## src/rtl/uart_rx_if.sv

```systemverilog
// Serial-side bundle for the UART receiver: line and tick in, byte, status and strobe out.
interface uart_rx_if #(
  parameter int DBIT = 8
);
  logic            rx;
  logic            s_tick;
  logic [DBIT-1:0] dout;
  logic            rx_done_tick;
  logic            frame_err;
  logic            busy;

  modport master (
    output rx, s_tick,
    input  dout, rx_done_tick, frame_err, busy
  );

  modport slave (
    input  rx, s_tick,
    output dout, rx_done_tick, frame_err, busy
  );
endinterface

```

## src/rtl/uart_rx.sv

```systemverilog
// 16x-oversampled 8N1-style UART receiver: synchronises rx, deserialises LSB first,
// and reports each frame with a one-cycle done strobe and a framing-error flag.
module uart_rx #(
  parameter int DBIT    = 8,
  parameter int SB_TICK = 16
) (
  input  logic     sys_clk,
  input  logic     rst,
  uart_rx_if.slave bus
);

  localparam int NW = (DBIT > 1) ? $clog2(DBIT) : 1;

  typedef enum logic [1:0] {IDLE, START, DATA, STOP} state_t;

  logic            rxMeta_q, rxSync_q;
  logic            rxS;
  state_t          state_q, state_d;
  logic [4:0]      s_q, s_d;
  logic [NW-1:0]   n_q, n_d;
  logic [DBIT-1:0] b_q, b_d;
  logic [DBIT-1:0] dout_q, dout_d;
  logic            ferr_q, ferr_d;
  logic            done_q, done_d;

  // Two-flop synchroniser; idles high so reset never looks like a start edge.
  always_ff @(posedge sys_clk or posedge rst) begin
    if (rst) begin
      rxMeta_q <= 1'b1;
      rxSync_q <= 1'b1;
    end else begin
      rxMeta_q <= bus.rx;
      rxSync_q <= rxMeta_q;
    end
  end

  assign rxS = rxSync_q;

  always_ff @(posedge sys_clk or posedge rst) begin
    if (rst) begin
      state_q <= IDLE;
      s_q     <= '0;
      n_q     <= '0;
      b_q     <= '0;
      dout_q  <= '0;
      ferr_q  <= 1'b0;
      done_q  <= 1'b0;
    end else begin
      state_q <= state_d;
      s_q     <= s_d;
      n_q     <= n_d;
      b_q     <= b_d;
      dout_q  <= dout_d;
      ferr_q  <= ferr_d;
      done_q  <= done_d;
    end
  end

  always_comb begin
    state_d = state_q;
    s_d     = s_q;
    n_d     = n_q;
    b_d     = b_q;
    dout_d  = dout_q;
    ferr_d  = ferr_q;
    done_d  = 1'b0;
    unique case (state_q)
      // The falling edge is taken immediately; a tick on this cycle is ignored.
      IDLE: begin
        if (!rxS) begin
          state_d = START;
          s_d     = '0;
        end
      end
      START: begin
        if (bus.s_tick) begin
          if (s_q == 5'd7) begin
            if (!rxS) begin
              state_d = DATA;
              s_d     = '0;
              n_d     = '0;
            end else begin
              state_d = IDLE;
            end
          end else begin
            s_d = s_q + 5'd1;
          end
        end
      end
      DATA: begin
        if (bus.s_tick) begin
          if (s_q == 5'd15) begin
            s_d = '0;
            b_d = {rxS, b_q[DBIT-1:1]};
            if (n_q == NW'(DBIT - 1)) begin
              state_d = STOP;
            end else begin
              n_d = n_q + 1'b1;
            end
          end else begin
            s_d = s_q + 5'd1;
          end
        end
      end
      STOP: begin
        if (bus.s_tick) begin
          if (s_q == 5'(SB_TICK - 1)) begin
            state_d = IDLE;
            dout_d  = b_q;
            ferr_d  = ~rxS;
            done_d  = 1'b1;
          end else begin
            s_d = s_q + 5'd1;
          end
        end
      end
      default: state_d = IDLE;
    endcase
  end

  assign bus.dout         = dout_q;
  assign bus.frame_err    = ferr_q;
  assign bus.rx_done_tick = done_q;
  assign bus.busy         = (state_q != IDLE);

endmodule

```

## src/flat_wrapper.sv

```systemverilog
// flat-port wrapper written by rule: the top's interface ports become plain ports
module uart_rx_flat 
#(
  parameter int DBIT    = 8,
  parameter int SB_TICK = 16
)
  (sys_clk, rst, bus_rx, bus_s_tick, bus_dout, bus_rx_done_tick, bus_frame_err, bus_busy);
  uart_rx_if #(.DBIT(DBIT)) bus_i ();
  input  logic sys_clk;
  input  logic rst;
  input wire logic [$bits(bus_i.rx)-1:0] bus_rx;
  input wire logic [$bits(bus_i.s_tick)-1:0] bus_s_tick;
  output wire logic [$bits(bus_i.dout)-1:0] bus_dout;
  output wire logic [$bits(bus_i.rx_done_tick)-1:0] bus_rx_done_tick;
  output wire logic [$bits(bus_i.frame_err)-1:0] bus_frame_err;
  output wire logic [$bits(bus_i.busy)-1:0] bus_busy;
  assign bus_i.rx = bus_rx;
  assign bus_i.s_tick = bus_s_tick;
  assign bus_dout = bus_i.dout;
  assign bus_rx_done_tick = bus_i.rx_done_tick;
  assign bus_frame_err = bus_i.frame_err;
  assign bus_busy = bus_i.busy;
  uart_rx #(.DBIT(DBIT), .SB_TICK(SB_TICK)) u_core (.sys_clk(sys_clk), .rst(rst), .bus(bus_i));
endmodule
```

## config.mk

```make
export PLATFORM = asap7
export DESIGN_NAME = uart_rx_flat
export DESIGN_NICKNAME = d
export VERILOG_FILES = /design/src/rtl/uart_rx_if.sv /design/src/rtl/uart_rx.sv /design/src/flat_wrapper.sv
export SDC_FILE = /design/constraint.sdc
export NUM_CORES = 1
export LEC_CHECK = 0
export ABC_CLOCK_PERIOD_IN_PS = 320
export BUFFER_PORTS_ARGS = -buffer_cell BUFx4_ASAP7_75t_R
export CORE_UTILIZATION = 30
export CORNER = TC
export DETAILED_ROUTE_END_ITERATION = 8
export SETUP_SLACK_MARGIN = 30.0
export SLEW_MARGIN = 20
export SYNTH_ARGS = -nofsm -noshare
export SYNTH_HDL_FRONTEND = slang
export SYNTH_SLANG_ARGS = --single-unit
```

## constraint.sdc

```tcl
# times in ps, capacitances in fF
create_clock -name sys_clk -period 320 [get_ports sys_clk]
set_clock_uncertainty 5 [all_clocks]
set_input_delay 64 -clock sys_clk [delete_from_list [all_inputs] [get_ports sys_clk]]
set_output_delay 64 -clock sys_clk [all_outputs]
set_load 1 [all_outputs]
```

== After elaboration in Yosys (flattened, before gate mapping) ==
Cells that the tools add are included.

* Register bits after elaboration: 30
* Output and inout bits: 11
* Logic and storage cells: 65

* Bitwise logic cells: 1
* Reduce and logical (&&, ||, !) cells: 8
* Equality and inequality tests: 17
* Add/sub/neg operators: 2
* Mux-type cells: 28

{| class="wikitable"
|+ Operators with widths
! cell !! number
|-
| $mux 5 || 7
|-
| $pmux 5 s4 || 1
|-
| $mux 2 || 9
|-
| $mux 3 || 6
|-
| $ne 2x2->1 const B || 7
|-
| $ne 2x1->1 const B || 4
|-
| $pmux 2 s4 || 1
|-
| $reduce_and 8->1 || 1
|-
| $reduce_and 7->1 || 1
|-
| $pmux 3 s2 || 1
|-
| $reduce_and 3->1 || 2
|-
| $add 5x1->5 const B || 1
|-
| $eq 5x3->1 const B || 1
|-
| $eq 5x4->1 const B || 1
|-
| $eq 2x2->1 const B || 2
|-
| $reduce_and 4->1 || 1
|-
| $reduce_bool 2->1 || 2
|-
| $add 3x1->3 const B || 1
|-
| $eq 3x3->1 const B || 1
|-
| $mux 1 || 3
|-
| $eq 2x1->1 const B || 1
|-
| $logic_not 2->1 || 1
|-
| $not 1->1 || 1
|}

== Longest topological paths before layout ==
Gate-level depths: netlist of the first run.

* Word-level depth: 5
* Mapped depth: 6
* Gate-level depth less buffers: 5

== Worst setup path after synthesis of the first run ==
No wires, ideal clock.

* Path type: reg-to-reg
* Start point: register u_core.s_q[0]
* End point: register u_core.s_q[4]
* Period minus slack after synthesis: 299.8 ps
* Arrival: 267.4 ps
* Setup slack: 20.2 ps
* Path buffers: 0
* Cell stages (with the launch flop): 6
* Cells stage by stage: DFFASRHQNx1 -> OR3x2 -> OR5x1 -> OA211x2 -> OA211x2 -> OAI22x1

* Word-level cells in the longest chain between the ends: 4

{| class="wikitable"
|+ RTL lines
! element !! RTL line !! source
|-
| start: declaration || uart_rx.sv:19 || <nowiki>logic [4:0] s_q, s_d;</nowiki>
|-
| start signal: assignment || uart_rx.sv:42 || <nowiki>s_q <= '0;</nowiki>
|-
| start signal: assignment || uart_rx.sv:50 || <nowiki>s_q <= s_d;</nowiki>
|-
| $add 5x1->5, or another cell as far along || uart_rx.sv:86, uart_rx.sv:101, uart_rx.sv:113 ||
|-
| $mux 5, on equally long branches || uart_rx.sv:107, uart_rx.sv:92, uart_rx.sv:77 ||
|-
| $mux 5, on equally long branches || uart_rx.sv:106, uart_rx.sv:91, uart_rx.sv:76 ||
|-
| $pmux 5 s4 || uart_rx.sv:67 || <nowiki>unique case (state_q)</nowiki>
|}

Several ways; a longest one is shown, not always the timed one. The select of a mux whose other input is x is not followed.
A chain may end at the register's enable or synchronous reset.

== Worst setup path in the final report of the first run ==
Same ends and word-level chain as after synthesis.

==> flow_metrics.tcl, run 1 <==
set metrics [dict create \
    ys_warn_count 1 \
    setup_viol 0 \
    p_total_uw 376 \
    synth-xor-area-share_pct 1.50 \
    cts_max_level 2 \
    crit_slowest_cell "DFFASRHQNx1" \
    grt_pass1_wl_um 602 \
    drive_above_1_share_pct 31.0 \
    endpoint_kind "flop" \
    cts_buffer_depth 2 \
    remaining_drc_errors 0 \
    status "finished, final reports clean" \
    hp-class "in2reg" \
    grt-ovfl-total 0 \
    tns_ps 0 \
    root_buffer "BUFx2" \
    syn-cell-area_um2 22.4 \
    synth_seq_cells 30 \
    numCtsBuffers 5 \
    synth_comb_area_leader "compound AO/OA/AOI/OAI gates" \
    timing.max_cap.violations 0 \
    yosys.area.top_type "DFFASRHQNx1" \
    cellPowerDensity_nw_per_um2 13100 \
    ant_nets 0 \
    avgRoutedWirePerCell_um 1.34 \
    critPathMaxStageDelay_ps 66 \
    port_buffers 14 \
    finalMaxSlewViolations 0 \
    syn_area_per_cell_um2 0.150 \
    path_cells "OR3x2 > OR5x1 > OA211x2 > OA211x2 > OAI22x1" \
    clkSlewWorstSetupHoldPaths_ps 30 \
    yosysUniqueCellTypes 29 \
    fp.coreArea_um2 71.9 \
    peakVddDrop_mv 2.51 \
    area_growth_pct 27.9 \
    critPathTopFamily "compound AO/OA/AOI/OAI gates" \
    timing.hold.ws_ps 12.4 \
    post-dp-hpwl_um 261 \
    start_util_pct 31.1 \
    worstMarginPinSlew_ps 142 \
    max_freq_mhz 3550 \
    cts_tree "built" \
    r2r_end "u_core.s_q[4]$_DFFE_PP0P_" \
    place_congestion 0.514 \
    p_leak_nw 20.0 \
    die-width_um 10.6 \
    routed-wl-m4_um 33 \
    grt_pass1_vias 1318 \
    grt_setup_unrepaired "no" \
    hold_viol 0 \
    ys_seq_area_share_pct 50.8 \
    m3WireLength_um 170 \
    worst-path-buf-inv 0 \
    drt_pre_antenna_iters 4 \
    final_util_pct 39.8 \
    ioPinCount 15 \
    syn_inst 149 \
    yosys.area_share.simple_pct 18.3 \
    nNetsFinal 213 \
    drt-initial-drc-count 28 \
    path_class "reg2reg" \
    synth_compound_gate_area_share_pct 21.1 \
    synth_top_cells_by_area "DFFASRHQNx1 (51%), AND3x1 (5.5%), OA21x2 (5.5%)" \
    crit_top_cell "OA211x2" \
    min_to "u_core.rxMeta_q$_DFF_PP1_" \
    die_area_um2 113 \
    synthAdderAreaFrac_pct 0 \
    diodes 0 \
    r2r-start "u_core.s_q[0]$_DFFE_PP0P_" \
    num_rows 31 \
    required_ps 349 \
    finalWorstSetupSlack_ps 38.4 \
    nFillCells 361 \
    reg2reg_depth 5 \
    die_height_um 10.6 \
    holdCritStartpoint "bus_rx" \
    critPathMaxFanout 7 \
    cts_sinks 30 \
    reg2reg_slack_ps 38 \
    synth_top_area_share_pct 50.8 \
    start_kind "flop" \
    min_path_cells 1 \
    grt_start_max_net_pins 17 \
    cp.arrival_ps 311 \
    wl_um 364 \
    vias_per_cell 5.57 \
    vias 1514 \
    grt_usage_pct 4.27 \
    finalCritPeriodShare_pct 88.0 \
    slew_headroom_pct 55.7 \
    dp_slack_ps 27.8 \
    clk_latency_ps 51 \
    fin_crit_ps 282 \
    wl_m2_um 149 \
]
==> layout by cell type (no fill, tap or decap), drive strengths merged, types with 4 or more instances in the layout <==
cell type	instances
TIEHI	30
AO21	7
OR3	6
AOI21	8
OAI21	5
NAND2	12
INV	24
OA21	12
OA211	4
DFFASRHQN	30
AND3	14
BUF	38
==> routing by layer <==
layer / global-route usage [%] / part of all wire, % / vias to the layer above
M6: 0 / 0 / 0
M1: - / - / 590
M5: 1.73 / 2.7 / 0
M4: 1.91 / 9.1 / 10
M2: 9.92 / 41 / 841
M7: 0 / 0 / -
M3: 7.53 / 47 / 73
==> logic make-up after synthesis <==
| kind of cell | Yosys count |
|---|---|
| AND/OR/NAND/NOR | 44 |
| XOR/XNOR | 2 |
| buffers and inverters | 30 |
| flip-flops | 30 |
| other | 1 |
| AO/OA/AOI/OAI | 42 |
==> area by class of cell <==
cell class                 count  area (um2)  share of cell area, %
clock buffer                   7       0.744                   2.60
tie                           30        1.31                   4.59
multi-input combinational     88        9.24                   32.3
inverter                      23        1.01                   3.52
tap                           62        1.81                   6.32
timing repair buffer          31        3.03                   10.6
sequential                    30        11.4                   39.8
clock inverter                 1      0.0875                  0.306
==> synthesized netlist by cell type (all sizes together) <==
| cell | count |
|---|---|
| AND2 | 3 |
| AND3 | 14 |
| AO21 | 7 |
| AO221 | 2 |
| AO32 | 2 |
| AOI21 | 8 |
| BUF | 7 |
| DFFASRHQN | 30 |
| INV | 23 |
| NAND2 | 12 |
| NAND3 | 1 |
| NOR2 | 3 |
| OA21 | 12 |
| OA211 | 4 |
| OA31 | 1 |
| OAI21 | 5 |
| OAI22 | 1 |
| OR2 | 1 |
| OR3 | 6 |
| OR4 | 2 |
| OR5 | 2 |
| TIEHI | 1 |
| XNOR2 | 1 |
| XOR2 | 1 |
==> where the power goes <==
group | switching [mW] | leakage [nW] | total, mW | internal [mW]
Sequential | 0.0127 | 5.34 | 0.125 | 0.112
Combinational | 0.0816 | 13.7 | 0.170 | 0.0884
Clock | 0.0399 | 0.989 | 0.0807 | 0.0408
Total | 0.134 | 20.0 | 0.376 | 0.241
==> registers in the layout (all words and copies together) (netlist names) <==
signal	cells
u_core.s_q	5
u_core.b_q	8
u_core.rxS	1
u_core.rxMeta_q	1
u_core.bus.dout	8
u_core.bus.frame_err	1
u_core.state_q	2
u_core.n_q	3
u_core.bus.rx_done_tick	1
==> worst max path at each step <==
| stage | from | to | cells past startpoint |
|---|---|---|---|
| after floorplan | u_core.s_q[0]$_DFFE_PP0P_ | u_core.s_q[4]$_DFFE_PP0P_ | 5 |
| after global placement | bus_s_tick | u_core.bus.dout[3]$_DFFE_PP0P_ | 5 |
| after detailed placement | bus_s_tick | u_core.bus.dout[7]$_DFFE_PP0P_ | 5 |
| after CTS | u_core.state_q[1]$_DFFE_PP0P_ | bus_busy | 3 |
| after global routing | u_core.s_q[0]$_DFFE_PP0P_ | u_core.s_q[4]$_DFFE_PP0P_ | 5 |
| final | u_core.s_q[0]$_DFFE_PP0P_ | u_core.s_q[4]$_DFFE_PP0P_ | 5 |
==> per-stage QoR <==
step / cell area (um2) / cells
floorplan: 23.6 / 178
detailed placement: 26.8 / 255
CTS: 28.1 / 268
global placement: 26.8 / 255
finish: 28.6 / 272
global route: 28.6 / 272
==> timing repair <==
action | CTS | global route
pin swaps | 1 | 1
hold buffers | 0 | 0
setup buffers | 5 | 4
resized for setup | 0 | 2
endpoints found under the setup margin | 9 | 3
(Power assumes the default switching activity.)
==> run 2, diff against run 1 <==
--- a/config.mk
+++ b/config.mk
@@ -5,7 +5,7 @@
 export SDC_FILE = /design/constraint.sdc
 export NUM_CORES = 1
 export LEC_CHECK = 0
-export ABC_CLOCK_PERIOD_IN_PS = 320
+export ABC_CLOCK_PERIOD_IN_PS = 250
 export BUFFER_PORTS_ARGS = -buffer_cell BUFx4_ASAP7_75t_R
 export CORE_UTILIZATION = 30
 export CORNER = TC
==> constraint.sdc (replaced) <==
# times in ps, capacitances in fF
create_clock -name sys_clk -period 250 [get_ports sys_clk]
set_clock_uncertainty 5 [all_clocks]
set_input_delay 50 -clock sys_clk [delete_from_list [all_inputs] [get_ports sys_clk]]
set_output_delay 50 -clock sys_clk [all_outputs]
set_load 1 [all_outputs]
==> flow_metrics.tcl, run 2 (synthesis results as in run 1) <==
set metrics [dict create \
    hp-class "in2reg" \
    ant_nets 0 \
    power.share.switching_pct 35.4 \
    nNetsFinal 225 \
    p_seq_share_pct 31.8 \
    setup_viol 19 \
    grt_pass1_wl_um 646 \
    p_clk_share_pct 16.8 \
    die_height_um 10.6 \
    drt-initial-drc-count 44 \
    grt_start_max_net_pins 15 \
    cts_tree "built" \
    diodes 0 \
    violations "setup timing" \
    die_area_um2 113 \
    cts_buffer_depth 2 \
    num_rows 31 \
    wl_um 376 \
    cellPowerDensity_nw_per_um2 16600 \
    p_int_uw 319 \
    cts_max_level 2 \
    grt_setup_unrepaired "yes" \
    slew_headroom_pct 71.1 \
    clk_latency_ps 50 \
    die-width_um 10.6 \
    drive_above_1_share_pct 35.7 \
    clkSlewWorstSetupHoldPaths_ps 28 \
    vias_per_cell 5.53 \
    p_comb_share_pct 51.4 \
    peakVddDrop_mv 3.49 \
    endpoint_kind "flop" \
    port_buffers 14 \
    cts_sinks 30 \
    start_kind "flop" \
    required_ps 289 \
    hold_viol 0 \
    place_congestion 0.524 \
    p_leak_nw 22.1 \
    numCtsBuffers 5 \
    status "complete, but fails checks" \
    post-dp-hpwl_um 281 \
    grt_usage_pct 4.49 \
    tns_ps -294 \
    dpl-instance-area_um2 28.2 \
    routed-wl-m4_um 26 \
    m3WireLength_um 173 \
    max_freq_mhz 3640 \
    remaining_drc_errors 0 \
    critPathMaxFanout 4 \
    grt_pass1_vias 1435 \
    stdcell_area_um2 29.8 \
    worstMarginPinSlew_ps 92.4 \
    ioPinCount 15 \
    timing.max_cap.violations 0 \
    finalMaxSlewViolations 0 \
    drt_pre_antenna_iters 3 \
    grt-ovfl-total 0 \
    dp_slack_ps -19.5 \
    fp.coreArea_um2 71.9 \
    root_buffer "BUFx2" \
    avgRoutedWirePerCell_um 1.33 \
    final_cell_mix "DFFASRHQNx1 (30), TIEHIx1 (30), INVx1 (23), BUFx3 (22), AND3x1 (14)" \
    cp.arrival_ps 314 \
    netSwitchingPower_uw 175 \
    area_growth_pct 33.2 \
    finalWorstSetupSlack_ps -24.6 \
    wl_m2_um 170 \
    path_class "reg2reg" \
    vias 1564 \
    fin_crit_ps 275 \
    start_util_pct 31.1 \
    p_total_uw 494 \
    finalCritPeriodShare_pct 110 \
]
==> run 2: changes by cell type in the layout (fill, tap and decap cells not counted) <==
cell,change
INVx3,+1
AO21x2,+2
INVx4,-1
BUFx3,+7
NAND2x1,-1
BUFx6f,+5
AO21x1,-2
BUFx2,+1
NAND2x2,+1
BUFx10,-1
BUFx4,-1
==> run 2: cell type report <==
cell class	instances	area, um2
timing repair buffer	43	4.34
fill	381	42.1
clock buffer	6	0.539
sequential	30	11.4
inverter	23	1.01
tie	30	1.31
clock inverter	1	0.0729
multi-input combinational	88	9.33
tap	62	1.81
==> run 2: timing repair <==
item,CTS,global route
endpoints found under the setup margin,29,29
gates resized for setup,10,2
hold buffers,1,0
gates cloned,1,0
pin swaps,8,5
endpoints found under the hold margin,1,0
setup buffers,1,4
==> run 2: path summary, 6_finish.rpt <==
check	from	endpoint	slack (ps)	cells past startpoint
max	u_core.s_q[0]$_DFFE_PP0P_	u_core.s_q[2]$_DFFE_PP0P_	-25	6
min	bus_rx	u_core.rxMeta_q$_DFF_PP1_	16	2
max reg2reg	u_core.s_q[0]$_DFFE_PP0P_	u_core.s_q[2]$_DFFE_PP0P_	-25	6
min reg2reg	u_core.rxMeta_q$_DFF_PP1_	u_core.rxS$_DFF_PP1_	41	1
max in group asynchronous	rst	u_core.bus.dout[4]$_DFFE_PP0P_	147	3
min in group asynchronous	rst	u_core.b_q[7]$_DFFE_PP0P_	17	2
==> run 2: stage by stage <==
| step | utilization, % | hold WS (ps) | cells |
|---|---|---|---|
| CTS | 40.9 | 13.8 | 279 |
| global placement | 39.2 | 42.3 | 269 |
| global route | 41.4 | 11.6 | 283 |
| detailed placement | 39.2 | 42.2 | 269 |
| finish | 41.4 | 16.0 | 283 |
| floorplan | - | 34.6 | 178 |
==> run 2: power groups by stage <==
| stage | logic (mW) | registers (mW) | clock network (mW) |
|---|---|---|---|
| 2_1_floorplan | 0.156 | 0.164 | 0 |
| 3_3_place_gp | 0.223 | 0.164 | 0 |
| 3_5_place_dp | 0.224 | 0.164 | 0 |
| 4_1_cts | 0.235 | 0.160 | 0.0854 |
| 5_1_grt | 0.265 | 0.159 | 0.0900 |
| 6_report | 0.254 | 0.157 | 0.0829 |
==> run 2: routing by layer <==
metal  GRT usage (%)  vias to the layer above  share of wire [%]
M2              10.7                      887                 45
M3              8.26                       49                 46
M1                 -                      614                  -
M5              1.09                        0                1.3
M7                 0                        -                  0
M4              2.02                       14                6.9
M6                 0                        0                  0
==> run 2: worst max-delay path, stage by stage, from the launching register on <==
cell and delay (ps):
DFFASRHQNx1 65, OR3x2 43, OR5x1 44, OA211x2 42, BUFx6f 21, AO21x1 19, AO32x1 30
==> run 3, diff against run 2 <==
--- a/config.mk
+++ b/config.mk
@@ -9,7 +9,9 @@
 export BUFFER_PORTS_ARGS = -buffer_cell BUFx4_ASAP7_75t_R
 export CORE_UTILIZATION = 30
 export CORNER = TC
+export CTS_BUF_LIST = BUFx16f_ASAP7_75t_R
 export DETAILED_ROUTE_END_ITERATION = 8
+export RECOVER_POWER = 50
 export SETUP_SLACK_MARGIN = 30.0
 export SLEW_MARGIN = 20
 export SYNTH_ARGS = -nofsm -noshare
==> flow_metrics.tcl, run 3 (synthesis results as in run 1) <==
set metrics [dict create \
    status "complete, but fails checks" \
    violations "setup timing" \
    timing.hold.ws_ps 15.5 \
    ff_latch_area_um2 11.4 \
    critPathMaxFanout 4 \
    final_util_pct 42.9 \
    r2r-start "u_core.s_q[2]$_DFFE_PP0P_" \
    cp.arrival_ps 286 \
    fp.coreArea_um2 71.9 \
    nFillCells 382 \
    dpl-instance-area_um2 28.2 \
    ctsHoldBuffers 0 \
    finalMaxSlewViolations 0 \
    die_height_um 10.6 \
    worstMarginPinSlew_ps 89.8 \
    tns_ps -246 \
    multiInputGateArea_um2 9.39 \
    path_class "reg2reg" \
    ioPinCount 15 \
    clk_latency_ps 40 \
    nNetsFinal 224 \
    p_total_uw 616 \
    grt_pass1_wl_um 654 \
    peakVddDrop_mv 5.60 \
    endpoint_kind "flop" \
    die-width_um 10.6 \
    drive_above_1_share_pct 35.5 \
    grt-ovfl-total 0 \
    p_leak_nw 24.1 \
    cellPowerDensity_nw_per_um2 20000 \
    area_growth_pct 38.0 \
    grt_pass1_vias 1455 \
    dp_slack_ps -19.5 \
    diodes 0 \
    setup_viol 19 \
    stdcell_area_um2 30.9 \
    start_util_pct 31.1 \
    num_rows 31 \
    finalCritPeriodShare_pct 108 \
    root_buffer "BUFx16f" \
    grt_usage_pct 4.54 \
    post-dp-hpwl_um 281 \
    ant_nets 0 \
    critPathLaunch "u_core.s_q[2]$_DFFE_PP0P_" \
    place_congestion 0.524 \
    holdCritStartpoint "bus_rx" \
    max_freq_mhz 3690 \
    hold_viol 0 \
    wl_um 383 \
    grt_setup_unrepaired "yes" \
    start_kind "flop" \
    fin_crit_ps 271 \
    vias 1564 \
    drt_pre_antenna_iters 3 \
    grt_start_max_net_pins 15 \
    clkSlewWorstSetupHoldPaths_ps 9 \
    remaining_drc_errors 0 \
    cts_tree "built" \
    port_buffers 14 \
    dp_cells 269 \
    final_cell_mix "DFFASRHQNx1 (30), TIEHIx1 (30), INVx1 (23), BUFx3 (20), AND3x1 (14)" \
    cts_max_level 2 \
    required_ps 265 \
    die_area_um2 113 \
    timing.max_cap.violations 0 \
    cts_buffer_depth 2 \
    finalWorstSetupSlack_ps -21.2 \
    hp-class "in2reg" \
    fin_cells 282 \
    avgRoutedWirePerCell_um 1.36 \
    vias_per_cell 5.55 \
    slew_headroom_pct 71.9 \
    drt-initial-drc-count 58 \
    cts_sinks 30 \
    numCtsBuffers 5 \
]
run 3: per-layer routing:
| layer | GRT usage, % | up-vias | routed length, um |
|---|---|---|---|
| M3 | 8.43 | 65 | 180 |
| M7 | 0 | - | 0 |
| M2 | 11.0 | 875 | 167 |
| M4 | 1.98 | 12 | 29 |
| M5 | 0.863 | 0 | 5 |
| M1 | - | 612 | - |
| M6 | 0 | 0 | 0 |
run 3: cell type report:
type	count	share of cell area, %
repair buffers	42	13.7
flip-flops and latches	30	36.8
clock buffers	5	5.20
multi-input cells	88	30.4
inverters	23	3.26
well taps	62	5.86
tie cells	30	4.25
clock inverters	2	0.425
run 3: path summary, 6_finish.rpt:
kind	endpoint	slack, ps	cells past startpoint
hold reg to reg	u_core.rxS$_DFF_PP1_	42	1
hold / removal	u_core.rxMeta_q$_DFF_PP1_	16	1
max in group asynchronous	u_core.bus.dout[3]$_DFFE_PP0P_	127	3
min in group asynchronous	u_core.b_q[7]$_DFFE_PP0P_	33	2
setup / recovery	u_core.s_q[1]$_DFFE_PP0P_	-21	6
setup reg to reg	u_core.s_q[1]$_DFFE_PP0P_	-21	6
run 3: power by group:
part,total [mW],switching [mW],internal [mW]
Sequential,0.160,0.0140,0.146
Clock,0.202,0.0622,0.140
Combinational,0.254,0.114,0.140
run 3: worst max-delay path, stage by stage (launching register included):
cell	delay [ps]
DFFASRHQNx1	61
OR3x2	42
OR5x1	44
OA211x2	41
BUFx6f	21
OAI21x1	9
AO32x1	29
run 3: what timing repair did:
item / 4_1_cts / 5_1_grt
hold endpoints to repair: 0 / 0
setup endpoints to repair: 29 / 29
pin swaps: 8 / 4
gates resized for setup: 13 / 0
setup buffers: 4 / 1
gates cloned: 1 / 0
